===== config.mk =====
export PLATFORM = asap7
export DESIGN_NAME = multicycle_control_unit
export DESIGN_NICKNAME = d
export VERILOG_FILES = /design/src/rtl/multicycle_control_unit.sv
export SDC_FILE = /design/constraint.sdc
export NUM_CORES = 1
export LEC_CHECK = 0
export BUFFER_PORTS_ARGS = -buffer_cell BUFx4_ASAP7_75t_R
export CAP_MARGIN = 10
export CORE_MARGIN = 1
export CORE_UTILIZATION = 39
export CORNER = TC
export DETAILED_ROUTE_END_ITERATION = 7
export GPL_ROUTABILITY_DRIVEN = 0
export HOLD_SLACK_MARGIN = 8.0
export PLACE_DENSITY = 0.72
export SLEW_MARGIN = 30
export SYNTH_ARGS = -nofsm -noshare
export SYNTH_HDL_FRONTEND = slang
export SYNTH_SLANG_ARGS = --single-unit

===== constraint.sdc =====
# times in ps, capacitances in fF
create_clock -name clk -period 345 [get_ports clk]
set_clock_uncertainty 15 [all_clocks]
set_input_delay 34.5 -clock clk [delete_from_list [all_inputs] [get_ports clk]]
set_output_delay 34.5 -clock clk [all_outputs]
set_load 1 [all_outputs]

===== src/rtl/multicycle_control_unit.sv =====
// multicycle_control_unit: multicycle CPU sequencer with NZCV flags and condition gating.
// Define CTRL_CMP_EN to decode cmd 1010 as CMP (SUB, implied S, no register write).
module multicycle_control_unit #(
    parameter int PC_REG_IDX = 15
) (
    input  logic       clk,
    input  logic       rst,
    input  logic [3:0] Cond,
    input  logic [1:0] Op,
    input  logic [5:0] Funct,
    input  logic [3:0] Rd,
    input  logic [3:0] ALUFlags,
    output logic       PCWrite,
    output logic       IRWrite,
    output logic       RegWrite,
    output logic       MemWrite,
    output logic       AdrSrc,
    output logic       ALUSrcA,
    output logic [1:0] ALUSrcB,
    output logic [1:0] ResultSrc,
    output logic [1:0] ALUCtrl,
    output logic [1:0] ImmSrc,
    output logic [1:0] RegSrc,
    output logic [3:0] Flags
);
    typedef enum logic [3:0] {
        FETCH, DECODE, MEMADR, MEMREAD, MEMWB, MEMWRITE, EXECR, EXECI, ALUWB, BRANCH
    } state_t;

    typedef struct packed {
        logic       pcw;
        logic       irw;
        logic       regw;
        logic       memw;
        logic       br;
        logic       adr_src;
        logic       src_a;
        logic [1:0] src_b;
        logic [1:0] res_src;
        logic [1:0] alu_ctrl;
    } ctrl_t;

`ifdef CTRL_CMP_EN
    localparam logic CMP_EN = 1'b1;
`else
    localparam logic CMP_EN = 1'b0;
`endif

    state_t     state_q, state_d;
    ctrl_t      ctrl_q;
    logic [3:0] flags_q;
    logic       cond_ex;
    logic       is_cmp;
    logic       n, z, c, v;

    assign is_cmp = CMP_EN && Funct[4:1] == 4'b1010;
    assign {n, z, c, v} = flags_q;

    function automatic logic [1:0] alu_dec(input logic [3:0] cmd, input logic cmp);
        return cmp ? 2'b01 :
               cmd == 4'b0100 ? 2'b00 :
               cmd == 4'b0010 ? 2'b01 :
               cmd == 4'b0000 ? 2'b10 :
               cmd == 4'b1100 ? 2'b11 : 2'b00;
    endfunction

    // Control word for the state being entered; registered so outputs come straight from flops.
    function automatic ctrl_t ctrl_of(input state_t s, input logic [5:0] f, input logic cmp);
        ctrl_t k;
        k = '0;
        case (s)
            FETCH:    begin k.pcw = 1'b1; k.irw = 1'b1; k.src_a = 1'b1; k.src_b = 2'b10; k.res_src = 2'b10; end
            DECODE:   begin k.src_a = 1'b1; k.src_b = 2'b10; k.res_src = 2'b10; end
            MEMADR:   k.src_b = 2'b01;
            MEMREAD:  k.adr_src = 1'b1;
            MEMWB:    begin k.res_src = 2'b01; k.regw = 1'b1; end
            MEMWRITE: begin k.adr_src = 1'b1; k.memw = 1'b1; end
            EXECR:    k.alu_ctrl = alu_dec(f[4:1], cmp);
            EXECI:    begin k.src_b = 2'b01; k.alu_ctrl = alu_dec(f[4:1], cmp); end
            ALUWB:    k.regw = !cmp;
            BRANCH:   begin k.src_b = 2'b01; k.res_src = 2'b10; k.br = 1'b1; end
            default:  k = '0;
        endcase
        return k;
    endfunction

    always_comb begin
        state_d = FETCH;
        case (state_q)
            FETCH:   state_d = DECODE;
            DECODE:  state_d = Op == 2'b00 ? (Funct[5] ? EXECI : EXECR) :
                               Op == 2'b01 ? MEMADR :
                               Op == 2'b10 ? BRANCH : FETCH;
            MEMADR:  state_d = Funct[0] ? MEMREAD : MEMWRITE;
            MEMREAD: state_d = MEMWB;
            EXECR:   state_d = ALUWB;
            EXECI:   state_d = ALUWB;
            default: state_d = FETCH;
        endcase
    end

    always_comb begin
        cond_ex = 1'b1;
        case (Cond)
            4'b0000: cond_ex = z;
            4'b0001: cond_ex = !z;
            4'b0010: cond_ex = c;
            4'b0011: cond_ex = !c;
            4'b0100: cond_ex = n;
            4'b0101: cond_ex = !n;
            4'b0110: cond_ex = v;
            4'b0111: cond_ex = !v;
            4'b1000: cond_ex = c & !z;
            4'b1001: cond_ex = !c | z;
            4'b1010: cond_ex = n == v;
            4'b1011: cond_ex = n != v;
            4'b1100: cond_ex = !z & (n == v);
            4'b1101: cond_ex = z | (n != v);
            default: cond_ex = 1'b1;
        endcase
    end

    always_ff @(posedge clk) begin
        if (rst) begin
            state_q <= FETCH;
            ctrl_q  <= ctrl_of(FETCH, Funct, is_cmp);
            flags_q <= '0;
        end else begin
            state_q <= state_d;
            ctrl_q  <= ctrl_of(state_d, Funct, is_cmp);
            // Carry/overflow only carry meaning for arithmetic ops; logical ops keep them.
            if ((state_q == EXECR || state_q == EXECI) && (Funct[0] || is_cmp) && cond_ex) begin
                flags_q[3:2] <= ALUFlags[3:2];
                if (!ctrl_q.alu_ctrl[1])
                    flags_q[1:0] <= ALUFlags[1:0];
            end
        end
    end

    assign PCWrite   = !rst && (ctrl_q.pcw || (cond_ex && (ctrl_q.br || (ctrl_q.regw && Rd == 4'(PC_REG_IDX)))));
    assign IRWrite   = !rst && ctrl_q.irw;
    assign RegWrite  = !rst && ctrl_q.regw && cond_ex;
    assign MemWrite  = !rst && ctrl_q.memw && cond_ex;
    assign AdrSrc    = ctrl_q.adr_src;
    assign ALUSrcA   = ctrl_q.src_a;
    assign ALUSrcB   = ctrl_q.src_b;
    assign ResultSrc = ctrl_q.res_src;
    assign ALUCtrl   = ctrl_q.alu_ctrl;
    assign ImmSrc    = Op;
    assign RegSrc    = {Op == 2'b01, Op == 2'b10};
    assign Flags     = flags_q;
endmodule


==> impl_metrics.py, run 1 <==
metrics = {
    "critical_path": {
        "startpoint_type": "flop",
        "cp_cell_sequence": "XOR2x2, XNOR2x1, OA211x2, AOI221x1, NAND2x1, AND3x1, BUFx4f",
        "required_ps": 296,
        "crit_buf_inv": 1,
        "arrival_ps": 301,
        "cpMaxStageDelayCell": "DFFHQNx1",
        "cpPeakStageDelay_ps": 64,
        "cp_max_fo": 3,
        "end_kind": "output pin",
        "critPathTopFamily": "XOR/XNOR gates",
        "criticalPathCategory": "flop to output pin",
    },
    "synthesis": {
        "synth_top_area_share_pct": 33.90,
        "ys.flop_type": "DFFHQNx1",
        "yosys.area_share.xor_xnor_pct": 4.996,
        "ys_ff_latch": 19,
        "yosysWarningCount": 1,
        "postSynth.asyncResetShare_pct": 0,
        "synth_area_per_cell_um2": 0.1184,
        "synth_area_um2": 16.34,
        "ys_top_cells_by_count": "INVx1, DFFHQNx1, AND2x2, BUFx2, AND3x1",
        "synth_cells": 138,
        "yosysTopAreaCell": "DFFHQNx1",
        "synth_compound_area_share_pct": 20.25,
        "synth_cell_types": 30,
        "synthTopCellsByArea": "DFFHQNx1, INVx1, AND2x2",
        "synth_nets": 160,
        "yosysMostFrequentCell": "INVx1",
        "synth_fa_ha_area_share_pct": 0,
        "yosys.area_share.simple_pct": 27.48,
        "synth_comb_area_leader": "simple AND/OR/NAND/NOR gates",
        "yosysSeqAreaShare_pct": 33.90,
    },
    "routing": {
        "dr_wl_m3_um": 145,
        "via_per_inst": 5.507,
        "route.m4.wl_um": 39,
        "wl_m2_um": 111,
        "wire_per_inst_um": 1.422,
        "drc_errors": 0,
        "ant_nets": 0,
        "drtIter0Drc": 18,
        "first_pass_iters": 2,
        "drt-total-wl_um": 317,
        "vias": 1228,
        "highest_layer": "M5",
    },
    "timing": {
        "setup_viol": 3,
        "relSlewSlack_pct": 79.03,
        "max_freq_mhz": 2853,
        "worst_pin_slew_ps": 67.10,
        "slew_viol_final": 0,
        "fin_crit_ps": 350.5,
        "worst_slack_ps": -5.500,
        "hold-worst-slack_ps": 10.57,
        "final.period_utilization_pct": 101.6,
        "grt_setup_unrepaired": "true",
        "hold_viol": 0,
    },
    "clocking": {
        "clockBufferDepth": 2,
        "path_clk_slew_ps": 34,
        "cts_root_buffer": "BUFx2",
        "htreeDepth": 1,
        "clock_sinks": 19,
        "cts_tree": "done",
        "clkLatencyLatePin_ps": 46,
        "cts_buffers": 3,
    },
    "die": {
        "fp-row-count": 23,
        "die-height_um": 8.473,
        "dieArea_um2": 71.79,
        "start_util_pct": 40.96,
        "core_um2": 39.91,
        "die_x_um": 8.473,
        "io_pins": 42,
    },
    "placed_design": {
        "dp_worst_setup_slack_ps": 17.81,
        "io_buffers": 41,
        "dp.cells": 214,
        "dp_hpwl_um": 269.4,
    },
    "finish": {
        "final_layout_size_suffix_gt1_share_pct": 42.94,
        "area_delta_synth_final_pct": 34.08,
        "fillers": 228,
        "nets": 200,
        "multi_input_area_um2": 8.617,
        "seq_area_um2": 5.540,
        "antenna_cells": 0,
        "stdcell_count": 223,
    },
    "global_routing": {
        "grt_max_degree": 12,
        "track_usage_pct": 5.763,
        "grt_overflow": 0,
        "grt_pass1_wl_um": 519,
        "grt_pass1_vias": 1258,
    },
    "power_and_ir_drop": {
        "power_density_mw_per_mm2": 6925,
        "leakage_nw": 20.38,
        "peakVddDrop_v": 0.002531,
    },
    "hold_path": {
        "min_path_type": "input port to flop",
    },
    "status": {
        "outcome": "complete, but fails checks",
        "violations": "setup timing",
    },
    "flow_run": {
        "maxCapViolations": 0,
    },
}
[worst reg2reg max path, stage delays in order, from the launching register on]
cell and delay (ps):
DFFHQNx1 64, XOR2x2 38, XNOR2x1 22, OA211x2 32
AOI221x1 25, BUFx3 27, AOI211x1 26, OA221x2 47
[what timing repair did]
item	in CTS	in global routing
endpoints found under the setup margin	3	3
hold buffers	2	0
pin swaps	6	6
setup buffers	3	0
endpoints found under the hold margin	5	0
resized for setup	3	0
[layer usage]
layer  GRT usage, %  up-vias
M5            2.625        0
M6                0        0
M3            11.81       71
M2            10.78      611
M4            3.038       20
M1                -      526
M7                0        -
[path summary, 6_finish.rpt]
check	depth (start not counted)	slack, ps	end	startpoint
worst max-delay path	7	-5	MemWrite	Flags[0]$_SDFFE_PP0P_
worst min-delay path	3	11	ctrl_q[9]$_SDFF_PP0_	Funct[0]
worst max register to register	7	53	Flags[0]$_SDFFE_PP0P_	Flags[0]$_SDFFE_PP0P_
worst min register to register	1	61	Flags[2]$_SDFFE_PP0P_	Flags[2]$_SDFFE_PP0P_
[registers in the layout, indices dropped and copies added (netlist names)]
name,count
ALUCtrl,2
ALUSrcA,1
ALUSrcB,1
AdrSrc,1
Flags,4
ResultSrc,2
ctrl_q,4
state_q,4
[cells by family after synthesis]
| family | count (synthesis) |
|---|---|
| AND/OR/NAND/NOR | 47 |
| flip-flops | 19 |
| XOR/XNOR | 5 |
| buffers and inverters | 41 |
| AO/OA/AOI/OAI | 26 |
[area by class of cell]
class                   count  area share, %
multi-input cells          78          39.32
flip-flops and latches     19          25.28
repair buffers             47          21.56
well taps                  46          6.121
inverters                  29          5.788
clock buffers               4          1.929
[per-stage QoR]
stage / power [mW] / instance area [µm²] / util, % / TNS [ps]
after detailed placement: 0.1111 / 21.04 / 52.72 / 0
after floorplan: 0.09760 / 16.34 / - / 0
final: 0.1517 / 21.91 / 54.91 / -11.85
after global placement: 0.1106 / 21.04 / 52.72 / 0
after CTS: 0.1520 / 21.91 / 54.91 / -16.93
after global routing: 0.1558 / 21.91 / 54.91 / -50.83
[where the power goes]
| part | total, mW | internal [mW] | leakage, nW | switching [mW] |
|---|---|---|---|---|
| sequential | 0.0715 | 0.0689 | 4.20 | 0.00253 |
| clock | 0.0420 | 0.0211 | 0.512 | 0.0209 |
| combinational | 0.0383 | 0.0216 | 15.7 | 0.0167 |
[layout by cell type, fill, tap and decap left out]
cell type,n
BUFx4,38
AO22x1,1
BUFx4f,3
AOI221x1,3
BUFx10,1
AND5x1,3
AO21x1,8
NAND2x1,4
OR4x1,2
NAND3x1,1
AO21x2,1
DFFHQNx1,19
AO32x1,1
OA21x2,3
XNOR2x1,1
OAI21x1,2
XNOR2x2,3
AND2x4,1
AND2x2,11
AND4x1,4
BUFx3,4
AOI21x1,2
OA211x2,2
OR2x2,1
BUFx2,5
INVx1,29
AND3x1,10
OA221x2,2
XOR2x2,1
NOR3x1,1
NOR2x1,7
AOI211x1,1
OR3x1,2
Note: power is estimated with default switching activity, not from simulation.
==> run 2, diff against run 1 <==
--- a/config.mk
+++ b/config.mk
@@ -14,6 +14,7 @@
 export GPL_ROUTABILITY_DRIVEN = 0
 export HOLD_SLACK_MARGIN = 8.0
 export PLACE_DENSITY = 0.72
+export SKIP_LAST_GASP = 1
 export SLEW_MARGIN = 30
 export SYNTH_ARGS = -nofsm -noshare
 export SYNTH_HDL_FRONTEND = slang
==> constraint.sdc (replaced) <==
# times in ps, capacitances in fF
create_clock -name clk -period 326 [get_ports clk]
set_clock_uncertainty 15 [all_clocks]
set_input_delay 32.6 -clock clk [delete_from_list [all_inputs] [get_ports clk]]
set_output_delay 32.6 -clock clk [all_outputs]
set_load 1 [all_outputs]
==> impl_metrics.py, run 2 (synthesis gave the netlist of run 1 again) <==
metrics = {
    "die": {
        "dieArea_um2": 71.79,
        "die-height_um": 8.473,
        "fp-row-count": 23,
        "die_x_um": 8.473,
        "core_um2": 39.91,
        "io_pins": 42,
        "start_util_pct": 40.96,
    },
    "timing": {
        "hold_viol": 0,
        "max_freq_mhz": 2849,
        "grt_setup_unrepaired": "true",
        "worst_slack_ps": -25.00,
        "slew_viol_final": 0,
        "final.period_utilization_pct": 107.7,
        "setup_viol": 3,
        "worst_pin_slew_ps": 69.44,
        "relSlewSlack_pct": 78.30,
        "fin_crit_ps": 351.0,
    },
    "critical_path": {
        "cp_cell_sequence": "XOR2x2, XNOR2x1, OA211x2, AOI221x1, NAND2x1, AND3x1, BUFx4",
        "criticalPathCategory": "flop to output pin",
        "worstRegToRegCells": 9,
        "crit_cells": 7,
        "cp_max_fo": 3,
        "cpPeakStageDelay_ps": 64,
        "arrival_ps": 303,
        "required_ps": 278,
        "cpMaxStageDelayCell": "DFFHQNx1",
        "startpoint_type": "flop",
        "crit_buf_inv": 1,
        "end_kind": "output pin",
        "critPathTopFamily": "XOR/XNOR gates",
    },
    "finish": {
        "final_core_util_pct": 56.27,
        "mostFrequentLayoutCell": "BUFx4",
        "nets": 207,
        "area_delta_synth_final_pct": 37.38,
        "antenna_cells": 0,
        "mostFrequentLayoutCells": "BUFx4, INVx1, DFFHQNx1",
        "stdcell_count": 230,
        "final_layout_size_suffix_gt1_share_pct": 45.11,
    },
    "placed_design": {
        "io_buffers": 41,
        "dp.cells": 216,
        "dp_hpwl_um": 262.4,
    },
    "routing": {
        "wire_per_inst_um": 1.343,
        "first_pass_iters": 2,
        "via_per_inst": 5.335,
        "drc_errors": 0,
        "vias": 1227,
        "ant_nets": 0,
        "drt-total-wl_um": 309,
        "drtIter0Drc": 21,
    },
    "clocking": {
        "htreeDepth": 1,
        "clockBufferDepth": 2,
        "cts_tree": "done",
        "clock_sinks": 19,
        "cts_root_buffer": "BUFx2",
        "cts_buffers": 3,
        "clkLatencyLatePin_ps": 46,
        "path_clk_slew_ps": 34,
    },
    "power_and_ir_drop": {
        "leakage_nw": 20.94,
        "power_density_mw_per_mm2": 7252,
        "peakVddDrop_v": 0.002349,
    },
    "global_routing": {
        "grt_pass1_wl_um": 492,
        "track_usage_pct": 5.532,
        "grt_pass1_vias": 1203,
        "grt_max_degree": 12,
        "grt_overflow": 0,
    },
    "status": {
        "violations": "setup timing",
        "outcome": "complete, but fails checks",
    },
    "hold_path": {
        "hold_depth": 3,
        "min_path_type": "input port to flop",
    },
    "flow_run": {
        "maxCapViolations": 0,
    },
}
[run 2: repair_timing]
item                                    CTS  global route
hold endpoints to repair                  7             3
gates cloned                              0             0
resized for setup                         2             0
pin swaps                                 1             0
endpoints found under the setup margin    3             3
hold buffers                              3             3
setup buffers                             2             2
[run 2: where the power goes]
part	switching (mW)	total [mW]	internal, mW
registers	0.00264	0.0756	0.0730
logic	0.0181	0.0430	0.0249
clock network	0.0219	0.0442	0.0223
[run 2: layout make-up]
cell class	instances	area (µm²)
Tap cell	46	1.341
Timing Repair Buffer	54	5.263
Multi-Input combinational cell	78	8.617
Clock buffer	4	0.4228
Sequential cell	19	5.540
Inverter	29	1.268
Fill cell	215	17.45
[run 2: path summary, 6_finish.rpt]
path                          from               endpoint  slack (ps)
max reg2reg  Flags[0]$_SDFFE_PP0P_  Flags[1]$_SDFFE_PP0P_           5
min reg2reg  Flags[2]$_SDFFE_PP0P_  Flags[2]$_SDFFE_PP0P_          62
max          Flags[0]$_SDFFE_PP0P_               MemWrite         -25
min                       Funct[4]  ALUCtrl[0]$_SDFF_PP0_          10
[run 2: worst reg2reg max path, stage delays in order (launching register included)]
cell and delay, ps:
DFFHQNx1 64, XOR2x2 38, XNOR2x1 22, OA211x2 32, AOI221x1 25, BUFx3 25, BUFx3 16, BUFx3 17
AOI211x1 24, OA221x2 46
[run 2: routing by layer]
metal	wire (µm)	GRT usage, %
M6	0	0
M3	144	11.53
M2	102	9.760
M5	23	3.125
M4	38	2.740
M7	0	0
[run 2: per-stage QoR]
| stage | TNS, ps | hold WS [ps] | worst slack [ps] | instance area [µm²] | total power, mW |
|---|---|---|---|---|---|
| after floorplan | 0 | 29.65 | 36.09 | 16.34 | 0.1033 |
| after global placement | 0 | 49.45 | 28.80 | 21.21 | 0.1175 |
| after detailed placement | 0 | 50.53 | 20.20 | 21.21 | 0.1180 |
| after CTS | -66.72 | 8.894 | -24.84 | 22.06 | 0.1616 |
| after global routing | -105.9 | 8.816 | -34.69 | 22.45 | 0.1674 |
| final | -65.28 | 9.995 | -25.00 | 22.45 | 0.1628 |
==> run 3, diff against run 2 <==
--- a/config.mk
+++ b/config.mk
@@ -13,7 +13,7 @@
 export DETAILED_ROUTE_END_ITERATION = 7
 export GPL_ROUTABILITY_DRIVEN = 0
 export HOLD_SLACK_MARGIN = 8.0
-export PLACE_DENSITY = 0.72
+export PLACE_DENSITY = 0.64
 export SKIP_LAST_GASP = 1
 export SLEW_MARGIN = 30
 export SYNTH_ARGS = -nofsm -noshare
==> impl_metrics.py, run 3 (synthesis gave the netlist of run 1 again) <==
metrics = {
    "die": {
        "fp-row-count": 23,
        "core_um2": 39.91,
        "io_pins": 42,
        "die_x_um": 8.473,
        "start_util_pct": 40.96,
        "dieArea_um2": 71.79,
        "die-height_um": 8.473,
    },
    "finish": {
        "nets": 206,
        "antenna_cells": 0,
        "mostFrequentLayoutCells": "BUFx4, INVx1, DFFHQNx1",
        "final_layout_size_suffix_gt1_share_pct": 45.36,
        "stdcell_count": 229,
        "area_delta_synth_final_pct": 36.93,
        "final_cell_area_um2": 22.38,
        "mostFrequentLayoutCell": "BUFx4",
    },
    "clocking": {
        "path_clk_slew_ps": 33,
        "clockBufferDepth": 2,
        "cts_root_buffer": "BUFx2",
        "clkLatencyLatePin_ps": 46,
        "htreeDepth": 1,
        "cts_buffers": 3,
        "cts_tree": "done",
        "clock_sinks": 19,
    },
    "routing": {
        "via_per_inst": 5.415,
        "vias": 1240,
        "first_pass_iters": 3,
        "drc_errors": 0,
        "ant_nets": 0,
        "drt-total-wl_um": 306,
        "drtIter0Drc": 6,
        "wire_per_inst_um": 1.336,
    },
    "global_routing": {
        "grt_pass1_wl_um": 498,
        "grt_max_degree": 12,
        "track_usage_pct": 5.492,
        "grt_overflow": 0,
        "grt_pass1_vias": 1220,
    },
    "critical_path": {
        "arrival_ps": 299,
        "cpPeakStageDelay_ps": 64,
        "cp_cell_sequence": "XOR2x2, XNOR2x1, OA211x2, AOI221x1, NAND2x1, AND3x1, BUFx4f",
        "r2r_setup_slack_ps": 24,
        "startpoint": "Flags[0]$_SDFFE_PP0P_",
        "cpMaxStageDelayCell": "DFFHQNx1",
        "startpoint_type": "flop",
        "r2r-start": "Flags[0]$_SDFFE_PP0P_",
        "cp_max_fo": 3,
        "critPathTopFamily": "XOR/XNOR gates",
        "required_ps": 278,
        "crit_buf_inv": 1,
        "end_kind": "output pin",
        "criticalPathCategory": "flop to output pin",
    },
    "status": {
        "outcome": "complete, but fails checks",
        "violations": "setup timing",
    },
    "hold_path": {
        "min_path_type": "input port to flop",
        "hold_start": "Funct[2]",
    },
    "timing": {
        "hold_viol": 0,
        "max_freq_mhz": 2887,
        "grt_setup_unrepaired": "true",
        "relSlewSlack_pct": 79.30,
        "setup_viol": 3,
        "worst_pin_slew_ps": 66.25,
        "slew_viol_final": 0,
        "final.period_utilization_pct": 106.3,
        "worst_slack_ps": -20.40,
        "fin_crit_ps": 346.4,
    },
    "placed_design": {
        "dp.cells": 216,
        "io_buffers": 41,
        "dp_worst_setup_slack_ps": 23.73,
        "dp_hpwl_um": 254.3,
        "placed_area_um2": 21.21,
    },
    "power_and_ir_drop": {
        "power_density_mw_per_mm2": 7211,
        "leakage_nw": 20.91,
        "peakVddDrop_v": 0.002156,
    },
    "flow_run": {
        "maxCapViolations": 0,
    },
}
[run 3: changes by cell type in the layout (fill, tap and decap cells not counted)]
cell    change
BUFx4f      +1
BUFx4       -1
AO21x1      -1
BUFx3       -2
BUFx2       +1
AO21x2      +1
[run 3: what timing repair did]
action	CTS	global route
endpoints found under the hold margin	7	2
endpoints found under the setup margin	3	3
resized for setup	4	0
pin swaps	6	6
setup buffers	2	0
hold buffers	4	3
[run 3: through the flow]
step | hold WS (ps) | utilization (%) | total power, mW | TNS (ps)
finish | 13.69 | 56.08 | 0.1614 | -56.48
global route | 11.30 | 56.08 | 0.1666 | -94.75
CTS | 8.788 | 55.54 | 0.1621 | -64.63
detailed placement | 50.02 | 53.16 | 0.1180 | 0
global placement | 49.68 | 53.16 | 0.1177 | 0
floorplan | 29.65 | - | 0.1033 | 0
[run 3: metal layers]
metal | wire [µm] | vias up | global-route usage, %
M3 | 138 | 72 | 10.51
M1 | - | 538 | -
M6 | 0 | 0 | 0
M7 | 0 | - | 0
M4 | 37 | 19 | 2.978
M5 | 14 | 0 | 2.125
M2 | 115 | 611 | 11.38
[run 3: layout make-up]
cell class | instances | area (µm²)
Fill cell | 227 | 17.53
Multi-Input combinational cell | 78 | 8.631
Inverter | 29 | 1.268
Sequential cell | 19 | 5.540
Timing Repair Buffer | 53 | 5.176
Clock buffer | 4 | 0.4228
Tap cell | 46 | 1.341
[run 3: path summary, 6_finish.rpt]
path	end	cells past startpoint
max	RegWrite	7
min	ALUCtrl[1]$_SDFF_PP0_	4
max reg2reg	Flags[1]$_SDFFE_PP0P_	8
min reg2reg	Flags[2]$_SDFFE_PP0P_	1
[run 3: tightest hold or removal path, delay by kind of cell]
| family | cells | cell delay [ps] |
|---|---|---|
| AND/OR/NAND/NOR | 1 | 16 |
| buffers and inverters | 3 | 45 |
[run 3: power breakdown]
group          switching [mW]  internal, mW  total, mW
Clock                  0.0215        0.0223     0.0439
Combinational          0.0178        0.0241     0.0418
Sequential            0.00270        0.0730     0.0757
Total                  0.0420         0.119      0.161
